### src/rtl/matrix_alu_pkg.sv
// Shared opcodes, FSM state type and result-width helper for the NxN matrix ALU.
package matrix_alu_pkg;

    localparam logic [2:0] OP_ADD   = 3'd0;
    localparam logic [2:0] OP_SUB   = 3'd1;
    localparam logic [2:0] OP_MUL   = 3'd2;
    localparam logic [2:0] OP_TRANS = 3'd3;
    localparam logic [2:0] OP_DET   = 3'd4;

    typedef enum logic [1:0] {
        IDLE = 2'd0,
        MAC  = 2'd1,
        DONE = 2'd2
    } state_t;

    // Signed result element width: product plus log2(N) sum growth plus sign.
    function automatic int unsigned rw_calc(input int unsigned w, input int unsigned n);
        return 2 * w + 32'($clog2(n)) + 1;
    endfunction

endpackage

### src/rtl/matrix_alu_nxn_if.sv
// Operand/result valid-ready bus between the operand source, the matrix ALU and the consumer.
interface matrix_alu_nxn_if #(
    parameter int unsigned W = 4,
    parameter int unsigned N = 2
);
    localparam int unsigned RW = matrix_alu_pkg::rw_calc(W, N);

    logic                in_valid;
    logic                in_ready;
    logic [2:0]          op;
    logic [N*N*W-1:0]    a;
    logic [N*N*W-1:0]    b;
    logic                out_valid;
    logic                out_ready;
    logic [N*N*RW-1:0]   c;
    logic                err;

    modport master (
        output in_valid, op, a, b, out_ready,
        input  in_ready, out_valid, c, err
    );

    modport slave (
        input  in_valid, op, a, b, out_ready,
        output in_ready, out_valid, c, err
    );

endinterface

### src/rtl/matrix_mac.sv
// Shared W x W unsigned multiplier feeding a signed RW-bit add/subtract accumulator.
module matrix_mac
    import matrix_alu_pkg::*;
#(
    parameter  int unsigned W  = 4,
    parameter  int unsigned N  = 2,
    localparam int unsigned RW = rw_calc(W, N)
) (
    input  logic          clk,
    input  logic          rst,
    input  logic          i_en,
    input  logic          i_clr,
    input  logic          i_sub,
    input  logic [W-1:0]  i_x,
    input  logic [W-1:0]  i_y,
    output logic [RW-1:0] o_sum_c
);
    localparam int unsigned PW = 2 * W;

    logic [RW-1:0] r_acc;
    logic [RW-1:0] w_base;
    logic [RW-1:0] w_prod_x;
    logic [PW-1:0] w_prod;

    // Clear folds into the current cycle so the first product needs no extra step.
    assign w_prod   = PW'(i_x) * PW'(i_y);
    assign w_prod_x = RW'(w_prod);
    assign w_base   = i_clr ? '0 : r_acc;
    assign o_sum_c  = i_sub ? (w_base - w_prod_x) : (w_base + w_prod_x);

    always_ff @(posedge clk) begin
        if (rst) begin
            r_acc <= '0;
        end else if (i_en) begin
            r_acc <= o_sum_c;
        end
    end

endmodule

### src/rtl/matrix_alu_nxn.sv
// Sequential NxN matrix engine: add/sub/transpose in one step, multiply/determinant via one shared MAC.
module matrix_alu_nxn
    import matrix_alu_pkg::*;
#(
    parameter int unsigned W = 4,
    parameter int unsigned N = 2
) (
    input  logic            clk,
    input  logic            rst,
    matrix_alu_nxn_if.slave bus
);
    localparam int unsigned RW     = rw_calc(W, N);
    localparam int unsigned NE     = N * N;
    localparam int unsigned CW     = $clog2(N);
    localparam bit          DET_OK = (N == 2);

    state_t            r_state;
    state_t            w_state_nxt;
    logic [NE*W-1:0]   r_a;
    logic [NE*W-1:0]   r_b;
    logic [2:0]        r_op;
    logic [CW-1:0]     r_i;
    logic [CW-1:0]     r_j;
    logic [CW-1:0]     r_k;
    logic [NE*RW-1:0]  r_c;
    logic [NE*RW-1:0]  w_c_imm;
    logic              r_err;
    logic              r_out_valid;
    logic              r_in_ready;
    logic              w_accept;
    logic              w_err_in;
    logic              w_direct;
    logic              w_en;
    logic              w_clr;
    logic              w_sub;
    logic              w_wr;
    logic              w_last;
    logic [W-1:0]      w_mx;
    logic [W-1:0]      w_my;
    logic [RW-1:0]     w_sum;
    int unsigned       w_wr_idx;

    function automatic logic [W-1:0] el(input logic [NE*W-1:0] m,
                                        input int unsigned row,
                                        input int unsigned col);
        return m[(NE - 1 - (row * N + col)) * W +: W];
    endfunction

    // Next-state logic; single-step ops and errors skip the MAC phase.
    always_comb begin
        w_state_nxt = r_state;
        w_accept    = bus.in_valid && r_in_ready;
        w_err_in    = (bus.op > OP_DET) || ((bus.op == OP_DET) && !DET_OK);
        w_direct    = w_err_in || (bus.op == OP_ADD) || (bus.op == OP_SUB) ||
                      (bus.op == OP_TRANS);
        case (r_state)
            IDLE:    if (w_accept) w_state_nxt = w_direct ? DONE : MAC;
            MAC:     if (w_last) w_state_nxt = DONE;
            DONE:    if (bus.out_ready) w_state_nxt = IDLE;
            default: w_state_nxt = IDLE;
        endcase
    end

    // Element-wise results computed straight from the bus on the accept cycle.
    always_comb begin
        w_c_imm = '0;
        if (!w_err_in) begin
            for (int unsigned i = 0; i < N; i++) begin
                for (int unsigned j = 0; j < N; j++) begin
                    case (bus.op)
                        OP_ADD:   w_c_imm[(NE-1-(i*N+j))*RW +: RW] =
                                      RW'(el(bus.a, i, j)) + RW'(el(bus.b, i, j));
                        OP_SUB:   w_c_imm[(NE-1-(i*N+j))*RW +: RW] =
                                      RW'(el(bus.a, i, j)) - RW'(el(bus.b, i, j));
                        OP_TRANS: w_c_imm[(NE-1-(i*N+j))*RW +: RW] =
                                      RW'(el(bus.a, j, i));
                        default:  ;
                    endcase
                end
            end
        end
    end

    // MAC operand steering: DET uses k as its two-step sequencer.
    always_comb begin
        w_en     = 1'b0;
        w_clr    = 1'b0;
        w_sub    = 1'b0;
        w_wr     = 1'b0;
        w_last   = 1'b0;
        w_mx     = '0;
        w_my     = '0;
        w_wr_idx = 32'(r_i) * N + 32'(r_j);
        if (r_state == MAC) begin
            w_en  = 1'b1;
            w_clr = (r_k == '0);
            if (r_op == OP_DET) begin
                w_sub  = (r_k != '0);
                w_mx   = (r_k == '0) ? el(r_a, 0, 0) : el(r_a, 0, 1);
                w_my   = (r_k == '0) ? el(r_a, 1, 1) : el(r_a, 1, 0);
                w_wr   = (r_k != '0);
                w_last = w_wr;
            end else begin
                w_mx   = el(r_a, 32'(r_i), 32'(r_k));
                w_my   = el(r_b, 32'(r_k), 32'(r_j));
                w_wr   = (r_k == CW'(N - 1));
                w_last = w_wr && (r_i == CW'(N - 1)) && (r_j == CW'(N - 1));
            end
        end
    end

    matrix_mac #(
        .W (W),
        .N (N)
    ) u_mac (
        .clk     (clk),
        .rst     (rst),
        .i_en    (w_en),
        .i_clr   (w_clr),
        .i_sub   (w_sub),
        .i_x     (w_mx),
        .i_y     (w_my),
        .o_sum_c (w_sum)
    );

    always_ff @(posedge clk) begin
        if (rst) begin
            r_state <= IDLE;
        end else begin
            r_state <= w_state_nxt;
        end
    end

    // Operand capture, counters, result register and registered handshake outputs.
    always_ff @(posedge clk) begin
        if (rst) begin
            r_a         <= '0;
            r_b         <= '0;
            r_op        <= '0;
            r_c         <= '0;
            r_err       <= 1'b0;
            r_i         <= '0;
            r_j         <= '0;
            r_k         <= '0;
            r_out_valid <= 1'b0;
            r_in_ready  <= 1'b0;
        end else begin
            r_out_valid <= (w_state_nxt == DONE);
            r_in_ready  <= (w_state_nxt == IDLE);
            if (w_accept) begin
                r_a   <= bus.a;
                r_b   <= bus.b;
                r_op  <= bus.op;
                r_c   <= w_c_imm;
                r_err <= w_err_in;
                r_i   <= '0;
                r_j   <= '0;
                r_k   <= '0;
            end else if (r_state == MAC) begin
                if (w_wr) begin
                    r_c[(NE - 1 - w_wr_idx) * RW +: RW] <= w_sum;
                end
                if (r_k == CW'(N - 1)) begin
                    r_k <= '0;
                    if (r_j == CW'(N - 1)) begin
                        r_j <= '0;
                        r_i <= r_i + 1'b1;
                    end else begin
                        r_j <= r_j + 1'b1;
                    end
                end else begin
                    r_k <= r_k + 1'b1;
                end
            end
        end
    end

    assign bus.in_ready  = r_in_ready;
    assign bus.out_valid = r_out_valid;
    assign bus.c         = r_c;
    assign bus.err       = r_err;

endmodule

### src/flat_wrapper.sv
// flat-port wrapper written by rule: the top's interface ports become plain ports
module matrix_alu_nxn_flat import matrix_alu_pkg::*;
#(
    parameter int unsigned W = 4,
    parameter int unsigned N = 2
)
  (clk, rst, bus_in_valid, bus_op, bus_a, bus_b, bus_out_ready, bus_in_ready, bus_out_valid, bus_c, bus_err);
  matrix_alu_nxn_if #(.W(W), .N(N)) bus_i ();
  input  logic clk;
  input  logic rst;
  input wire logic [$bits(bus_i.in_valid)-1:0] bus_in_valid;
  input wire logic [$bits(bus_i.op)-1:0] bus_op;
  input wire logic [$bits(bus_i.a)-1:0] bus_a;
  input wire logic [$bits(bus_i.b)-1:0] bus_b;
  input wire logic [$bits(bus_i.out_ready)-1:0] bus_out_ready;
  output wire logic [$bits(bus_i.in_ready)-1:0] bus_in_ready;
  output wire logic [$bits(bus_i.out_valid)-1:0] bus_out_valid;
  output wire logic [$bits(bus_i.c)-1:0] bus_c;
  output wire logic [$bits(bus_i.err)-1:0] bus_err;
  assign bus_i.in_valid = bus_in_valid;
  assign bus_i.op = bus_op;
  assign bus_i.a = bus_a;
  assign bus_i.b = bus_b;
  assign bus_i.out_ready = bus_out_ready;
  assign bus_in_ready = bus_i.in_ready;
  assign bus_out_valid = bus_i.out_valid;
  assign bus_c = bus_i.c;
  assign bus_err = bus_i.err;
  matrix_alu_nxn #(.W(W), .N(N)) u_core (.clk(clk), .rst(rst), .bus(bus_i));
endmodule
### config.mk
export PLATFORM = ihp-sg13g2
export DESIGN_NAME = matrix_alu_nxn_flat
export DESIGN_NICKNAME = d
export VERILOG_FILES = /design/src/rtl/matrix_alu_pkg.sv /design/src/rtl/matrix_alu_nxn_if.sv /design/src/rtl/matrix_mac.sv /design/src/rtl/matrix_alu_nxn.sv /design/src/flat_wrapper.sv
export SDC_FILE = /design/constraint.sdc
export NUM_CORES = 1
export LEC_CHECK = 0
export BUFFER_PORTS_ARGS = -buffer_cell sg13g2_buf_2
export CORE_UTILIZATION = 50
export CTS_BUF_LIST = sg13g2_buf_16
export DETAILED_ROUTE_END_ITERATION = 12
export PLACE_DENSITY = 0.7
export SLEW_MARGIN = 10
export SYNTH_ARGS = -nofsm -noshare
export SYNTH_HDL_FRONTEND = slang
export SYNTH_SLANG_ARGS = --single-unit
export TNS_END_PERCENT = 1
### constraint.sdc
create_clock -name clk -period 8.85 [get_ports clk]
set_input_delay 1.77 -clock clk [delete_from_list [all_inputs] [get_ports clk]]
set_output_delay 1.77 -clock clk [all_outputs]
set_load 0.03 [all_outputs]
# Yosys cells after proc, flatten, opt, wreduce, memory -nomap -nowiden
# Index checks and enable logic that the tools add are counted.
[totals]
regBits = 93
out_inout_bits = 43
wordCells = 92
[op_classes]
n_addsub = 20
n_mul = 2
n_lt_le_gt_ge = 1
eq_ne = 6
n_shift = 4
n_mux = 31
n_bitwise = 1
n_reduce_logical = 15
[op_table]
columns = ["operator", "n"]
rows = [
  ["two-way mux 40 bit", 4],
  ["one-hot mux 10 bit (3 select lines)", 4],
  ["variable part select 16 x 33 -> 4 bit", 2],
  ["subtractor 2 x 30 -> 30 bit (first input constant)", 2],
  ["bitwise mux 40 bit", 1],
  ["variable shift 10 x 34 -> 40 bit (first input constant)", 1],
  ["variable part select 10 x 34 -> 40 bit", 1],
  ["negation 32 -> 34 bit", 1],
  ["multiplier 32 x 3 -> 31 bit (second input constant)", 1],
  ["subtractor 2 x 32 -> 32 bit (first input constant)", 1],
  ["two-way mux 4 bit", 6],
  ["adder 4 x 4 -> 5 bit", 4],
  ["two-way mux 10 bit", 2],
  ["subtractor 4 x 4 -> 5 bit", 4],
  ["adder 10 x 8 -> 10 bit", 1],
  ["subtractor 10 x 8 -> 10 bit", 1],
  ["adder 2 x 1 -> 3 bit", 3],
  ["two-way mux 1 bit", 9],
  ["multiplier 4 x 4 -> 8 bit", 1],
  ["two-way mux 2 bit", 4],
  ["one-hot mux 2 bit (3 select lines)", 1],
  ["== test 2 bit (second input constant)", 2],
  ["logical NOT 2 bit", 2],
  ["AND reduction 2 bit", 2],
  ["13 further kinds", 20],
]

# Logic depth before layout (Yosys ltp)
# Gate-level depths: netlist (run 1).
[depth]
depth_word = 13
mapped_depth = 24
depth_no_buf = 18

# Hierarchy
# From an unflattened synthesis (run 1), not the netlist that was laid out.
[unflattened]
hier_cells = 1038
hier_area_um2 = 13919.0
[by_module_without_submodules]
columns = ["mod", "n_inst", "cells_per_inst", "area_each_um2", "seq_area_each_um2"]
rows = [
  ["matrix_alu_nxn", 1, 702, 10138.1, 4017.1],
  ["matrix_mac", 1, 336, 3780.9, 489.9],
]

# Least setup slack after synthesis (run 1)
# No wires, ideal clock.
[synth_path]
kind = "register -> register"
start = "reg u_core.r_state[1]"
end = "reg u_core.r_c[19], in the netlist u_core.bus.c[19]"
arrival_time_ns = 2.878
path_slack_ns = 5.848
path_stages_with_launch = 22
n_path_buf = 4
period_less_slack_ns = 3.002
path_cell_list = "dfrbpq_1 > buf_4 > nand2b_1 > buf_4 > nor3_1 > buf_2 > nand3_1 > xnor2_1 > xnor2_1 > a21oi_1 > xnor2_1 > xnor2_1 > a221oi_1 > nand3_1 > a22oi_1 > nor3_2 > a221oi_1 > or3_1 > buf_4 > mux2_2 > a221oi_1 > nor3_1"
[synth_between]
elab_chain_len = 10
word_cells_on_any_way = 19
classes_between = "add/sub (2); mul (1); eq/ne (1); shift (1); mux (11); reduce/logical (3)"
[synth_rtl]
columns = ["element", "line", "rtl"]
rows = [
  ["start: declaration", "matrix_alu_nxn.sv:17", "state_t r_state;"],
  ["start signal: assignment", "matrix_alu_nxn.sv:130", "r_state <= w_state_nxt;"],
  ["== test 2 x 1 -> 1 bit (*)", "matrix_alu_nxn.sv:94, matrix_alu_nxn.sv:159", ""],
  ["two-way mux 4 bit or two-way mux 1 bit (tied branches)", "matrix_alu_nxn.sv:94", "if (r_state == MAC) begin"],
  ["multiplier 4 x 4 -> 8 bit or two-way mux 10 bit (tied branches)", "matrix_mac.sv:26, matrix_mac.sv:28", ""],
  ["adder 10 x 8 -> 10 bit or subtractor 10 x 8 -> 10 bit (tied branches)", "matrix_mac.sv:29", "assign o_sum_c = i_sub ? (w_base - w_prod_x) : (w_base + w_prod_x);"],
  ["two-way mux 10 bit", "matrix_mac.sv:29", ""],
  ["variable part select 10 x 34 -> 40 bit", "matrix_alu_nxn.sv:161", "r_c[(NE - 1 - w_wr_idx) * RW +: RW] <= w_sum;"],
  ["bitwise mux 40 bit", "matrix_alu_nxn.sv:161", ""],
  ["two-way mux 40 bit", "matrix_alu_nxn.sv:160", "if (w_wr) begin"],
  ["two-way mux 40 bit", "matrix_alu_nxn.sv:159", "end else if (r_state == MAC) begin"],
  ["two-way mux 40 bit", "matrix_alu_nxn.sv:150", "if (w_accept) begin"],
  ["end signal: assignment", "matrix_alu_nxn.sv:154", "r_c <= w_c_imm;"],
  ["end signal: indexed assignment", "matrix_alu_nxn.sv:161", ""],
  ["end: declaration", "matrix_alu_nxn.sv:25", "logic [NE*RW-1:0] r_c;"],
]
# Mark *: on every way between the ends. The rest lies on a longest branch, timed or not. The select of a mux whose other input is x is not followed.
# A chain may end at the register's enable or synchronous reset.

# Worst setup path in the final report (run 1)
[layout_path]
start = "reg u_core.r_k"
end = "reg u_core.r_c[7], in the netlist u_core.bus.c[7]"
[layout_between]
elab_chain_len = 13
word_cells_on_any_way = 29
classes_between = "add/sub (6); mul (1); shift (3); mux (16); bitwise (1); reduce/logical (2)"
[layout_rtl]
columns = ["element", "line", "rtl"]
rows = [
  ["start: declaration", "matrix_alu_nxn.sv:24", "logic [CW-1:0] r_k;"],
  ["start signal: assignment", "matrix_alu_nxn.sv:172", "r_k <= r_k + 1'b1;"],
  ["adder 2 x 1 -> 3 bit", "matrix_alu_nxn.sv:46", "return m[(NE - 1 - (row * N + col)) * W +: W];"],
  ["subtractor 2 x 30 -> 30 bit", "matrix_alu_nxn.sv:46", ""],
  ["variable part select 16 x 33 -> 4 bit", "matrix_alu_nxn.sv:46", ""],
  ["two-way mux 4 bit", "matrix_alu_nxn.sv:97", "if (r_op == OP_DET) begin"],
  ["two-way mux 4 bit", "matrix_alu_nxn.sv:94", ""],
  ["multiplier 4 x 4 -> 8 bit", "matrix_mac.sv:26", "assign w_prod = PW'(i_x) * PW'(i_y);"],
  ["adder 10 x 8 -> 10 bit or subtractor 10 x 8 -> 10 bit (tied branches)", "matrix_mac.sv:29", ""],
  ["two-way mux 10 bit", "matrix_mac.sv:29", ""],
  ["variable part select 10 x 34 -> 40 bit", "matrix_alu_nxn.sv:161", ""],
  ["bitwise mux 40 bit", "matrix_alu_nxn.sv:161", ""],
  ["two-way mux 40 bit", "matrix_alu_nxn.sv:160", ""],
  ["two-way mux 40 bit", "matrix_alu_nxn.sv:159", ""],
  ["two-way mux 40 bit", "matrix_alu_nxn.sv:150", ""],
]
# Several ways; a longest one is shown, not always the timed one. The select of a mux whose other input is x is not followed.

==> results of run 1 <==
## final timing paths
path | from | to | cells past startpoint
max | u_core.r_k | u_core.bus.c[7] | 20
min | u_core.r_a[10] | u_core.r_a[10] | 2
max reg2reg | u_core.r_k | u_core.bus.c[7] | 20
min reg2reg | u_core.r_a[10] | u_core.r_a[10] | 2
## synth_stat cells
cell type,count
sg13g2_or2_2,1
sg13g2_buf_2,11
sg13g2_nand2b_1,23
sg13g2_a22oi_1,30
sg13g2_nor2b_1,16
sg13g2_inv_1,24
sg13g2_or4_1,3
sg13g2_o21ai_1,89
sg13g2_buf_8,5
sg13g2_xnor2_1,44
sg13g2_inv_2,2
sg13g2_nand4_1,10
sg13g2_and3_1,9
sg13g2_nand2_1,148
sg13g2_nor2_2,5
sg13g2_a21o_1,21
sg13g2_buf_1,70
sg13g2_and4_1,2
sg13g2_mux2_1,18
sg13g2_nor3_1,35
sg13g2_and2_1,28
sg13g2_or2_1,6
sg13g2_a21oi_1,102
sg13g2_xor2_1,21
sg13g2_buf_4,10
sg13g2_nor3_2,3
sg13g2_a221oi_1,26
sg13g2_or3_1,6
sg13g2_mux4_1,5
sg13g2_tiehi,1
sg13g2_mux2_2,1
sg13g2_nor2_1,91
sg13g2_nand3_1,23
sg13g2_a21oi_2,3
sg13g2_nor4_1,3
sg13g2_nand3b_1,2
sg13g2_dfrbpq_1,92
## area by class of cell
class / count / area, µm²
Timing Repair Buffer: 142 / 1180
Clock buffer: 17 / 771
Inverter: 26 / 145
Clock inverter: 4 / 21.8
Fill cell: 1509 / 10800
Multi-Input combinational cell: 774 / 7690
Tie cell: 92 / 668
Sequential cell: 92 / 4510
## through the flow
stage          setup WS (ns)  cell area, µm²  utilization  hold slack [ns]
2_1_floorplan           5.85           13900            -            0.277
3_3_place_gp            5.27           14200        0.551            0.287
3_5_place_dp            5.18           14200        0.551            0.293
4_1_cts                 5.13           15000        0.582            0.301
5_1_grt                 4.74           15000        0.582            0.308
6_report                5.12           15000        0.582            0.300
## power by group through the flow
stage | clock network [mW] | logic, mW | registers, mW
4_1_cts | 0.411 | 0.134 | 0.601
3_3_place_gp | 0 | 0.132 | 0.606
3_5_place_dp | 0 | 0.133 | 0.606
2_1_floorplan | 0 | 0.0839 | 0.614
6_report | 0.408 | 0.135 | 0.601
5_1_grt | 0.425 | 0.149 | 0.603
## sequential cells by signal, summed over array words and instances, names as in the netlist, 2 cells and up
name                cells
u_core.r_b             16
u_core.r_op             3
u_core.u_mac.r_acc     10
u_core.r_state          2
u_core.r_a             16
u_core.bus.c           40
## layer usage
layer	GRT usage	share of wire	up-vias
Metal2	0.262	0.52	3394
Metal3	0.161	0.44	202
Metal5	0	0.00084	-
Metal4	0.000113	0.038	6
Metal1	-	-	3685
## cell usage in the layout, fill, tap and decap left out, types with 18 or more instances in the layout
master           instances
sg13g2_xor2_1           21
sg13g2_a22oi_1          30
sg13g2_tiehi            92
sg13g2_nand2b_1         23
sg13g2_xnor2_1          44
sg13g2_mux2_1           18
sg13g2_nor2_1           91
sg13g2_o21ai_1          89
sg13g2_nand3_1          23
sg13g2_inv_1            28
sg13g2_dfrbpq_1         92
sg13g2_buf_2            81
sg13g2_a21o_1           21
sg13g2_and2_1           28
sg13g2_a21oi_1         102
sg13g2_a221oi_1         26
sg13g2_buf_1            61
sg13g2_nand2_1         148
sg13g2_nor3_1           35
## worst reg2reg max path, stage by stage (launching register included)
cell	delay [ns]
sg13g2_dfrbpq_1	0.25
sg13g2_buf_1	0.23
sg13g2_mux4_1	0.15
sg13g2_a21oi_1	0.04
sg13g2_nor3_1	0.29
sg13g2_buf_1	0.20
sg13g2_nand3_1	0.24
sg13g2_nand4_1	0.10
sg13g2_and3_1	0.15
sg13g2_nand4_1	0.23
sg13g2_a22oi_1	0.21
sg13g2_o21ai_1	0.11
sg13g2_nor3_1	0.17
sg13g2_o21ai_1	0.15
sg13g2_xnor2_1	0.15
sg13g2_nor4_1	0.23
sg13g2_mux2_1	0.21
sg13g2_a21o_1	0.13
sg13g2_nand3_1	0.08
sg13g2_nand3_1	0.16
sg13g2_o21ai_1	0.12
## cell families (layout without fill, tap and decap cells)
kind of cell           count (synthesis)  count (layout)  synth area share
flip-flops                            92              92             0.341
XOR/XNOR                              65              65            0.0713
buffers and inverters                122             189            0.0768
AND/OR/NAND/NOR                      414             414             0.262
multiplexers                          24              24            0.0406
AO/OA/AOI/OAI                        271             271             0.208
other                                  1              92          0.000549
==> run summary, run 1 <==
Status -> finished, violations left
Violations in the final reports -> fanout limit
Transition at the pin with the smallest max-transition slack -> 0.498 ns
Final count of hold timing violations -> 0
Total via count in the routed design -> 7287
Combinational group share of total power -> 0.118
H-tree lvl count -> 4
TritonCTS clock tree -> done
Wire length of the first global-routing pass -> 47100 µm
Clock insertion delay at the later pin of the skew report -> 0.21 ns
Switching portion of total power -> 0.198
Sum of net half-perimeters after detailed placement -> 24300 µm
Critical Path Source Type -> flip-flop
Number of placed instances, taps included -> 1126
Routed length on Metal2 -> 15500 µm
Starting utilization of the core area -> 0.513
Hold WC Path Type -> reg2reg
Number of antenna violations at the first check in global routing -> 0
Master cell of the clock root buffer -> sg13g2_buf_16
Setup repair after global routing missed its margin -> false
Growth of design area from synthesis to finish -> 13.3%
Power consumption -> 1.14 mW
Routed wire per std cell -> 26.1 µm
Global placement routability congestion -> 0.531
Achievable frequency -> 0.268 GHz
Input/output buffers -> 81
Part of the total power dissipated in the clock network -> 0.356
Cts bufs inserted -> 17
Final worst path period share -> 0.421
Aggregate routed wire length -> 29900 µm
Max-cap violations -> 0
Number of buffers on the longest clock path -> 2
Cells resized by post-CTS repair -> 0
Number of top-level pins -> 82
Crit path time final -> 3.73 ns
Final count of pins violating max slew -> 0
Metal3 routed wirelength -> 13300 µm
Die height -> 198 µm
Net load switching power -> 0.227 mW
Clock transition time at the flip-flop clock pins of the worst setup and hold paths -> 0.03 ns
Maximum number of pins on one net before global-route repair -> 17
Share of cells above drive strength 1 -> 0.0985
DRC violation count after routing -> 0
Peak supply drop -> 2.56 mV
Core footprint -> 0.0258 mm²
All-Layer GR Usage -> 0.103
Fraction of synthesized cell area taken by the top area cell type -> 0.341
Die outline width -> 198 µm
Number of buffers inserted to repair setup after CTS -> 0
Startpoint-to-endpoint class of the critical path -> reg2reg
CTS Hold Buffers Added -> 0
Data arrival at the endpoint of the critical path -> 3.81 ns
Biggest fanout along the worst timing path -> 8
Total clock sinks -> 92
Relative max-transition margin -> 0.802
Final setup skew -> 0.00575 ns
Global route total overflow -> 0
Cell with the biggest individual delay on the critical path -> sg13g2_nor3_1
Tap Count -> 0
Number of warning messages in the yosys log -> 1
Via count of the first global-routing pass -> 7107
Required @ worst endpoint -> 8.94 ns
Kind of cell with the highest combined delay on the critical path -> simple AND/OR/NAND/NOR gates
Count of cell types in the netlist -> 37
Metal4 WL -> 1120 µm
Average footprint of a synthesized cell -> 13.4 µm²
Crit path buf inv count -> 2
Critical path endpoint category -> flip-flop
Number of antenna diodes -> 0
FF+latch count, synth -> 92
DRC violation total after the first TritonRoute iteration -> 508
Leak -> 729 nW
Int Pwr -> 0.917 mW
Final Non-Filler Cells -> 1147
Top area cells in the synthesized netlist -> sg13g2_dfrbpq_1 (34%), sg13g2_nand2_1 (8.1%), sg13g2_a21oi_1 (7.0%), sg13g2_o21ai_1 (6.1%), sg13g2_nor2_1 (5.0%)
Number of max-fanout violations in the final report -> 1
Detail Route Antenna Nets -> 0
Power per unit of standard cell area -> 76.3 mW/mm²
Setup violations, final -> 0
Total standard cell area after synthesis -> 0.0132 mm²
Length of the first detailed-routing pass in iterations -> 4
Cell type with the highest aggregate area in the netlist -> sg13g2_dfrbpq_1
DIE AREA -> 0.0391 mm²
CP Cell Sequence -> buf_1 -> mux4_1 -> a21oi_1 -> nor3_1 -> buf_1 -> nand3_1 -> nand4_1 -> and3_1 -> nand4_1 -> a22oi_1 -> o21ai_1 -> nor3_1 -> o21ai_1 -> xnor2_1 -> nor4_1 -> mux2_1 -> a21o_1 -> nand3_1 -> nand3_1 -> o21ai_1
Delay of the slowest cell on the worst path -> 0.29 ns
Cells after synthesis -> 989
Total Negative Setup Slacks -> 0 ns
Fraction of the yosys area taken by sequential cells -> 0.341
Worst reg2reg setup slack -> 5.12 ns
Total number of nets in the final design -> 1184
Num rows -> 42
Detailed-route vias per instance -> 6.35
Sequential power share -> 0.526
Note: power is estimated with default switching activity, not from simulation.
==> run 2: changes to the inputs <==
==> constraint.sdc (replaced) <==
create_clock -name clk -period 3.43 [get_ports clk]
set_input_delay 0.686 -clock clk [delete_from_list [all_inputs] [get_ports clk]]
set_output_delay 0.686 -clock clk [all_outputs]
set_load 0.03 [all_outputs]
==> run 2 against run 1 <==
Compared with the run above: the run still ends with fanout limit unresolved; global-route usage barely moved; worst setup slack lost 5.0 ns; via count increased by 1.9%; clock skew rose by 0.011 ns; first-iteration DRC count is 4.9% lower; critical path depth rose by 1.
==> run summary, run 2 (synthesized netlist as in run 1, its figures left out) <==
CTS Hold Buffers Added -> 0 (unchanged)
H-tree lvl count -> 4 (unchanged)
Data arrival at the endpoint of the critical path -> 3.44 ns (was 3.81 ns)
DRC violation count after routing -> 0 (unchanged)
Total number of nets in the final design -> 1232 (was 1184)
Worst reg2reg setup slack -> 0.09 ns (was 5.12 ns)
Core footprint -> 0.0258 mm² (unchanged)
Peak supply drop -> 3.77 mV (was 2.56 mV)
Number of top-level pins -> 82 (unchanged)
Metal3 routed wirelength -> 13100 µm (was 13300 µm)
Total Negative Setup Slacks -> 0 ns (unchanged)
Transition at the pin with the smallest max-transition slack -> 0.481 ns (was 0.498 ns)
Total clock sinks -> 92 (unchanged)
Critical R2R Launch -> u_core.r_op[0] (was u_core.r_k)
Critical Path Source Type -> flip-flop (unchanged)
Detail Route Antenna Nets -> 0 (unchanged)
Required @ worst endpoint -> 3.53 ns (was 8.94 ns)
Worst slack after detailed placement -> 0.0528 ns (was 5.18 ns)
Number of antenna diodes -> 0 (unchanged)
Sum of net half-perimeters after detailed placement -> 24100 µm (was 24300 µm)
Delay of the slowest cell on the worst path -> 0.19 ns (was 0.29 ns)
Num rows -> 42 (unchanged)
Routed length on Metal2 -> 16400 µm (was 15500 µm)
Detailed-route vias per instance -> 6.21 (was 6.35)
Global route total overflow -> 0 (unchanged)
CP Cell Sequence -> or2_2 -> o21ai_1 -> buf_1 -> mux2_1 -> nand2b_2 -> buf_1 -> nor2_1 -> nand3_1 -> and4_1 -> o21ai_1 -> and3_1 -> or2_2 -> xnor2_1 -> a22oi_1 -> nor3_2 -> buf_2 -> nor2b_1 -> or3_1 -> mux2_2 -> a221oi_1 -> nor3_1 (was buf_1 -> mux4_1 -> a21oi_1 -> nor3_1 -> buf_1 -> nand3_1 -> nand4_1 -> and3_1 -> nand4_1 -> a22oi_1 -> o21ai_1 -> nor3_1 -> o21ai_1 -> xnor2_1 -> nor4_1 -> mux2_1 -> a21o_1 -> nand3_1 -> nand3_1 -> o21ai_1)
Largest register FFs -> 40 (unchanged)
Crit path time final -> 3.34 ns (was 3.73 ns)
Worst reg2reg endpoint -> u_core.bus.c[39] (was u_core.bus.c[7])
Leak -> 707 nW (was 729 nW)
Area after DPL -> 0.0144 mm² (was 0.0142 mm²)
Violations in the final reports -> fanout limit (unchanged)
Final WS setup -> 0.0937 ns (was 5.12 ns)
TritonCTS clock tree -> done (unchanged)
Leading cell types in the layout, fill and taps excluded -> sg13g2_nand2_1 (147), sg13g2_a21oi_1 (101), sg13g2_buf_1 (94) (was sg13g2_nand2_1 (148), sg13g2_a21oi_1 (102), sg13g2_dfrbpq_1 (92), sg13g2_tiehi (92), sg13g2_nor2_1 (91))
Status -> finished, violations left (unchanged)
Tap Count -> 0 (unchanged)
Global placement routability congestion -> 0.531 (about the same)
Worst hold path endpoint -> u_core.bus.err (was u_core.r_a[10])
Maximum number of pins on one net before global-route repair -> 17 (unchanged)
Clock transition time at the flip-flop clock pins of the worst setup and hold paths -> 0.03 ns (about the same)
Max-cap violations -> 0 (unchanged)
Setup violations, final -> 0 (unchanged)
Aggregate routed wire length -> 30800 µm (was 29900 µm)
Final setup skew -> 0.0171 ns (was 0.00575 ns)
Number of cells traversed by the worst register-to-register path -> 21 (was 20)
Number of antenna violations at the first check in global routing -> 0 (unchanged)
DRC violation total after the first TritonRoute iteration -> 483 (was 508)
All-Layer GR Usage -> 0.103 (about the same)
Crit path buf inv count -> 3 (was 2)
Metal4 WL -> 1170 µm (was 1120 µm)
Power consumption -> 2.96 mW (was 1.14 mW)
Most common cell after layout, fill and taps aside -> sg13g2_nand2_1 (unchanged)
Final count of pins violating max slew -> 0 (unchanged)
Die outline width -> 198 µm (unchanged)
Growth of design area from synthesis to finish -> 17.1% (was 13.3%)
Number of max-fanout violations in the final report -> 1 (unchanged)
Kind of cell with the highest combined delay on the critical path -> simple AND/OR/NAND/NOR gates (unchanged)
Final worst path period share -> 0.973 (was 0.421)
Starting utilization of the core area -> 0.513 (unchanged)
Master cell of the clock root buffer -> sg13g2_buf_16 (unchanged)
Cts bufs inserted -> 17 (unchanged)
Relative max-transition margin -> 0.808 (was 0.802)
Final count of hold timing violations -> 0 (unchanged)
Hold WC Path Type -> reg2reg (unchanged)
Biggest fanout along the worst timing path -> 7 (was 8)
Cell with the biggest individual delay on the critical path -> sg13g2_dfrbpq_1 (was sg13g2_nor3_1)
DIE AREA -> 0.0391 mm² (unchanged)
Startpoint of the lowest-slack hold path -> u_core.bus.err (was u_core.r_a[10])
Number of buffers on the longest clock path -> 2 (unchanged)
Power per unit of standard cell area -> 191 mW/mm² (was 76.3 mW/mm²)
Achievable frequency -> 0.300 GHz (was 0.268 GHz)
Hold path depth -> 2 (unchanged)
Total via count in the routed design -> 7423 (was 7287)
Wire length of the first global-routing pass -> 47000 µm (was 47100 µm)
Length of the first detailed-routing pass in iterations -> 5 (was 4)
Die height -> 198 µm (unchanged)
Routed wire per std cell -> 25.7 µm (was 26.1 µm)
Startpoint-to-endpoint class of the critical path -> reg2reg (unchanged)
Input/output buffers -> 81 (unchanged)
Final instance area -> 0.0155 mm² (was 0.0150 mm²)
Via count of the first global-routing pass -> 7221 (was 7107)
Share of cells above drive strength 1 -> 0.121 (was 0.0985)
Critical path endpoint category -> flip-flop (unchanged)
Clock insertion delay at the later pin of the skew report -> 0.22 ns (was 0.21 ns)
[run 2: changes by cell type in the layout (fill, tap and decap cells not counted), sizes merged]
cell | before | now
buf | 159 | 207
[run 2: area by class of cell]
class	count	area (µm²)
fillers	1460	10300
multi-input cells	774	7760
flip-flops and latches	92	4510
repair buffers	190	1610
clock buffers	17	771
tie cells	92	668
inverters	26	145
clock inverters	4	21.8
[run 2: how the worst max path moves through the flow]
stage                            from               end  slack, ns  cells after the start
floorplan           u_core.r_state[1]  u_core.bus.c[19]       0.43                     21
global placement    u_core.r_state[0]  u_core.bus.c[37]       0.08                     19
detailed placement     u_core.r_op[0]  u_core.bus.c[37]       0.05                     19
CTS                    u_core.r_op[0]  u_core.bus.c[37]       0.03                     19
global route           u_core.r_op[0]   u_core.bus.c[9]      -0.11                     21
finish                 u_core.r_op[0]  u_core.bus.c[39]       0.09                     21
[run 2: stage by stage]
| step | utilization | hold slack, ns | cells |
|---|---|---|---|
| 4_1_cts | 0.588 | 0.296 | 1170 |
| 3_3_place_gp | 0.558 | 0.285 | 1149 |
| 5_1_grt | 0.601 | 0.317 | 1195 |
| 6_report | 0.601 | 0.298 | 1195 |
| 3_5_place_dp | 0.558 | 0.289 | 1149 |
| 2_1_floorplan | - | 0.277 | 1080 |
[run 2: power by group]
group          switching, mW  total [mW]  internal, mW
clock                  0.341        1.06         0.718
combinational          0.227       0.353         0.126
sequential            0.0258        1.55          1.53
total                  0.593        2.96          2.37
[run 2: worst reg2reg max path, stage delays in order, from the launching register on]
cell	delay [ns]
sg13g2_dfrbpq_1	0.19
sg13g2_or2_2	0.18
sg13g2_o21ai_1	0.14
sg13g2_buf_1	0.11
sg13g2_mux2_1	0.19
sg13g2_nand2b_2	0.18
sg13g2_buf_1	0.12
sg13g2_nor2_1	0.12
sg13g2_nand3_1	0.13
sg13g2_and4_1	0.14
sg13g2_o21ai_1	0.18
sg13g2_and3_1	0.19
sg13g2_or2_2	0.10
sg13g2_xnor2_1	0.15
sg13g2_a22oi_1	0.18
sg13g2_nor3_2	0.13
sg13g2_buf_2	0.13
sg13g2_nor2b_1	0.05
sg13g2_or3_1	0.18
sg13g2_mux2_2	0.19
sg13g2_a221oi_1	0.17
sg13g2_nor3_1	0.07
[run 2: repair_timing]
| item | CTS | global route |
|---|---|---|
| setup buffers | 0 | 25 |
| endpoints found under the setup margin | 0 | 19 |
| hold endpoints to repair | 0 | 0 |
| gates resized for setup | 0 | 28 |
[run 2: metal layers]
metal   global-route usage  share of wire  up-vias
Metal4                   0          0.038        9
Metal5                   0         0.0011        -
Metal1                   -              -     3777
Metal3               0.159           0.43      223
Metal2               0.263           0.53     3414
==> run 3: changes to the inputs <==
--- a/config.mk
+++ b/config.mk
@@ -6,10 +6,12 @@
 export NUM_CORES = 1
 export LEC_CHECK = 0
 export BUFFER_PORTS_ARGS = -buffer_cell sg13g2_buf_2
-export CORE_UTILIZATION = 50
-export CTS_BUF_LIST = sg13g2_buf_16
+export CELL_PAD_IN_SITES_DETAIL_PLACEMENT = 0
+export CELL_PAD_IN_SITES_GLOBAL_PLACEMENT = 2
+export CORE_ASPECT_RATIO = 0.8
+export CORE_UTILIZATION = 38
 export DETAILED_ROUTE_END_ITERATION = 12
-export PLACE_DENSITY = 0.7
+export PLACE_DENSITY_LB_ADDON = 0.1
 export SLEW_MARGIN = 10
 export SYNTH_ARGS = -nofsm -noshare
 export SYNTH_HDL_FRONTEND = slang
==> run 3 against run 2 <==
Compared with the run above: the flow still finishes with violations (fanout limit); cell area down 0.57%; global-route usage decreased by 1.1 points; wire length increased by 11%; sequential cell count unchanged; critical path depth did not move; non-clock buffer count is 7 lower; clock-buffer cell count unchanged; combinational power rose by 1%; critical endpoint is now u_core.bus.c[29]; largest power group unchanged.
==> run summary, run 3 (synthesized netlist as in run 1, its figures left out) <==
Number of placed instances, taps included -> 1155 (was 1149)
Length of the first detailed-routing pass in iterations -> 5 (unchanged)
Global route total overflow -> 0 (unchanged)
DRC violation count after routing -> 0 (unchanged)
Crit path buf inv count -> 3 (unchanged)
Violations in the final reports -> fanout limit (unchanged)
CP dominant cell by count -> sg13g2_buf_2
Crit path time final -> 3.24 ns (was 3.34 ns)
Most Crowded Layer GR -> Metal2 (unchanged)
Cell with the biggest individual delay on the critical path -> sg13g2_dfrbpq_1 (unchanged)
Sum of net half-perimeters after detailed placement -> 28000 µm (was 24100 µm)
DRC violation total after the first TritonRoute iteration -> 374 (was 483)
Final setup skew -> 0.0117 ns (was 0.0171 ns)
Delay of the slowest cell on the worst path -> 0.19 ns (about the same)
Number of antenna violations at the first check in global routing -> 0 (unchanged)
Number of antenna diodes -> 0 (unchanged)
Total clock sinks -> 92 (unchanged)
CTS Hold Buffers Added -> 0 (unchanged)
Die outline width -> 244 µm (was 198 µm)
Total number of nets in the final design -> 1225 (was 1232)
DIE AREA -> 0.0492 mm² (was 0.0391 mm²)
Global-route track usage on Metal3 -> 0.170 (was 0.159)
Final instance area -> 0.0154 mm² (was 0.0155 mm²)
H-tree lvl count -> 4 (unchanged)
Largest register FFs -> 40 (unchanged)
Tap Count -> 0 (unchanged)
Clock transition time at the flip-flop clock pins of the worst setup and hold paths -> 0.03 ns (about the same)
Metal4 Usage GRT -> 0 (unchanged)
Via count of the first global-routing pass -> 7561 (was 7221)
Routed wire per std cell -> 28.8 µm (was 25.7 µm)
Global placement routability congestion -> 0.516 (was 0.531)
Hold WC Path Type -> reg2reg (unchanged)
Status -> finished, violations left (unchanged)
TritonCTS clock tree -> done (unchanged)
Peak supply drop -> 2.53 mV (was 3.77 mV)
Aggregate routed wire length -> 34200 µm (was 30800 µm)
Number of max-fanout violations in the final report -> 1 (unchanged)
Final count of hold timing violations -> 0 (unchanged)
Growth of design area from synthesis to finish -> 16.4% (was 17.1%)
Area after DPL -> 0.0144 mm² (about the same)
Num rows -> 43 (was 42)
Wire length of the first global-routing pass -> 51800 µm (was 47000 µm)
Biggest fanout along the worst timing path -> 7 (unchanged)
Input/output buffers -> 81 (unchanged)
Max-cap violations -> 0 (unchanged)
Clock insertion delay at the later pin of the skew report -> 0.30 ns (was 0.22 ns)
Required @ worst endpoint -> 3.61 ns (was 3.53 ns)
Kind of cell with the highest combined delay on the critical path -> simple AND/OR/NAND/NOR gates (unchanged)
Transition at the pin with the smallest max-transition slack -> 0.544 ns (was 0.481 ns)
Number of top-level pins -> 82 (unchanged)
Final worst path period share -> 0.943 (was 0.973)
CP Cell Sequence -> or2_2 -> o21ai_1 -> buf_2 -> mux4_1 -> nand3_1 -> xor2_1 -> xnor2_1 -> buf_2 -> a221oi_1 -> o21ai_1 -> and3_2 -> or2_2 -> xnor2_1 -> a22oi_1 -> nor3_2 -> buf_2 -> nor2b_1 -> or3_1 -> mux2_2 -> a221oi_1 -> nor3_1 (was or2_2 -> o21ai_1 -> buf_1 -> mux2_1 -> nand2b_2 -> buf_1 -> nor2_1 -> nand3_1 -> and4_1 -> o21ai_1 -> and3_1 -> or2_2 -> xnor2_1 -> a22oi_1 -> nor3_2 -> buf_2 -> nor2b_1 -> or3_1 -> mux2_2 -> a221oi_1 -> nor3_1)
Detail Route Antenna Nets -> 0 (unchanged)
Starting utilization of the core area -> 0.391 (was 0.513)
GRT Metal2 Usage -> 0.198 (was 0.263)
Number of buffers on the longest clock path -> 2 (unchanged)
Maximum number of pins on one net before global-route repair -> 17 (unchanged)
Core footprint -> 0.0338 mm² (was 0.0258 mm²)
Final WS setup -> 0.195 ns (was 0.0937 ns)
Critical path endpoint category -> flip-flop (unchanged)
Final Non-Filler Cells -> 1188 (was 1195)
Leak -> 1200 nW (was 707 nW)
Total via count in the routed design -> 7254 (was 7423)
All-Layer GR Usage -> 0.0917 (was 0.103)
Data arrival at the endpoint of the critical path -> 3.42 ns (was 3.44 ns)
Hold slack final -> 0.295 ns (was 0.298 ns)
Post-route core utilization -> 0.456 (was 0.601)
Die height -> 202 µm (was 198 µm)
Detailed-route vias per instance -> 6.11 (was 6.21)
Master cell of the clock root buffer -> sg13g2_buf_8 (was sg13g2_buf_16)
Relative max-transition margin -> 0.783 (was 0.808)
Critical Path Source Type -> flip-flop (unchanged)
Final count of pins violating max slew -> 0 (unchanged)
Worst slack after detailed placement -> 0.0544 ns (was 0.0528 ns)
Power per unit of standard cell area -> 192 mW/mm² (was 191 mW/mm²)
Setup violations, final -> 0 (unchanged)
Startpoint-to-endpoint class of the critical path -> reg2reg (unchanged)
Leading cell types in the layout, fill and taps excluded -> sg13g2_nand2_1 (147), sg13g2_a21oi_1 (101), sg13g2_buf_2 (94) (was sg13g2_nand2_1 (147), sg13g2_a21oi_1 (101), sg13g2_buf_1 (94))
Achievable frequency -> 0.309 GHz (was 0.300 GHz)
Cts bufs inserted -> 17 (unchanged)
Share of cells above drive strength 1 -> 0.126 (was 0.121)
Most common cell after layout, fill and taps aside -> sg13g2_nand2_1 (unchanged)
==> run 3: changes by cell type in the layout (fill, tap and decap cells not counted), moves of 2 or more <==
cell,previous run,this run
sg13g2_or3_1,5,3
sg13g2_or3_2,1,3
sg13g2_buf_1,94,86
sg13g2_nor3_2,5,7
sg13g2_nor3_1,33,31
sg13g2_buf_2,91,94
sg13g2_nand2b_2,2,0
sg13g2_nand2b_1,21,23
==> run 3: worst min-delay path, stage by stage, from the launching register on <==
cell	delay (ns)
sg13g2_dfrbpq_1	0.17
sg13g2_nand2_1	0.03
sg13g2_a21oi_1	0.05
==> run 3: final cells by class <==
cell class	count	area (µm²)
fill	2132	18400
multi-input combinational	774	7770
sequential	92	4510
timing repair buffer	183	1530
clock buffer	17	749
tie	92	668
inverter	26	145
clock inverter	4	21.8
==> run 3: final timing paths <==
path         depth (start not counted)  slack [ns]            from               end
max                                 21        0.19  u_core.r_op[0]  u_core.bus.c[29]
min reg2reg                          2        0.30  u_core.bus.err    u_core.bus.err
max reg2reg                         21        0.19  u_core.r_op[0]  u_core.bus.c[29]
min                                  2        0.30  u_core.bus.err    u_core.bus.err
==> run 3: metal layers <==
layer   vias up  wire [µm]
Metal5        -         18
Metal4        2        313
Metal3       81      17300
Metal2     3404      16500
Metal1     3767          -
==> run 3: power by group <==
part           switching, mW  internal, mW
clock                  0.351         0.701
sequential            0.0280          1.52
combinational          0.232         0.124
total                  0.611          2.35
==> run 3: what timing repair did <==
| item | 4_1_cts | 5_1_grt |
|---|---|---|
| gates resized for setup | 0 | 28 |
| setup buffers | 0 | 12 |
| endpoints found under the setup margin | 0 | 19 |
==> run 3: stage by stage <==
step	TNS, ns	power [mW]
finish	0	2.96
global route	-0.135	3.06
CTS	0	2.98
detailed placement	0	1.92
global placement	0	1.92
floorplan	0	1.80
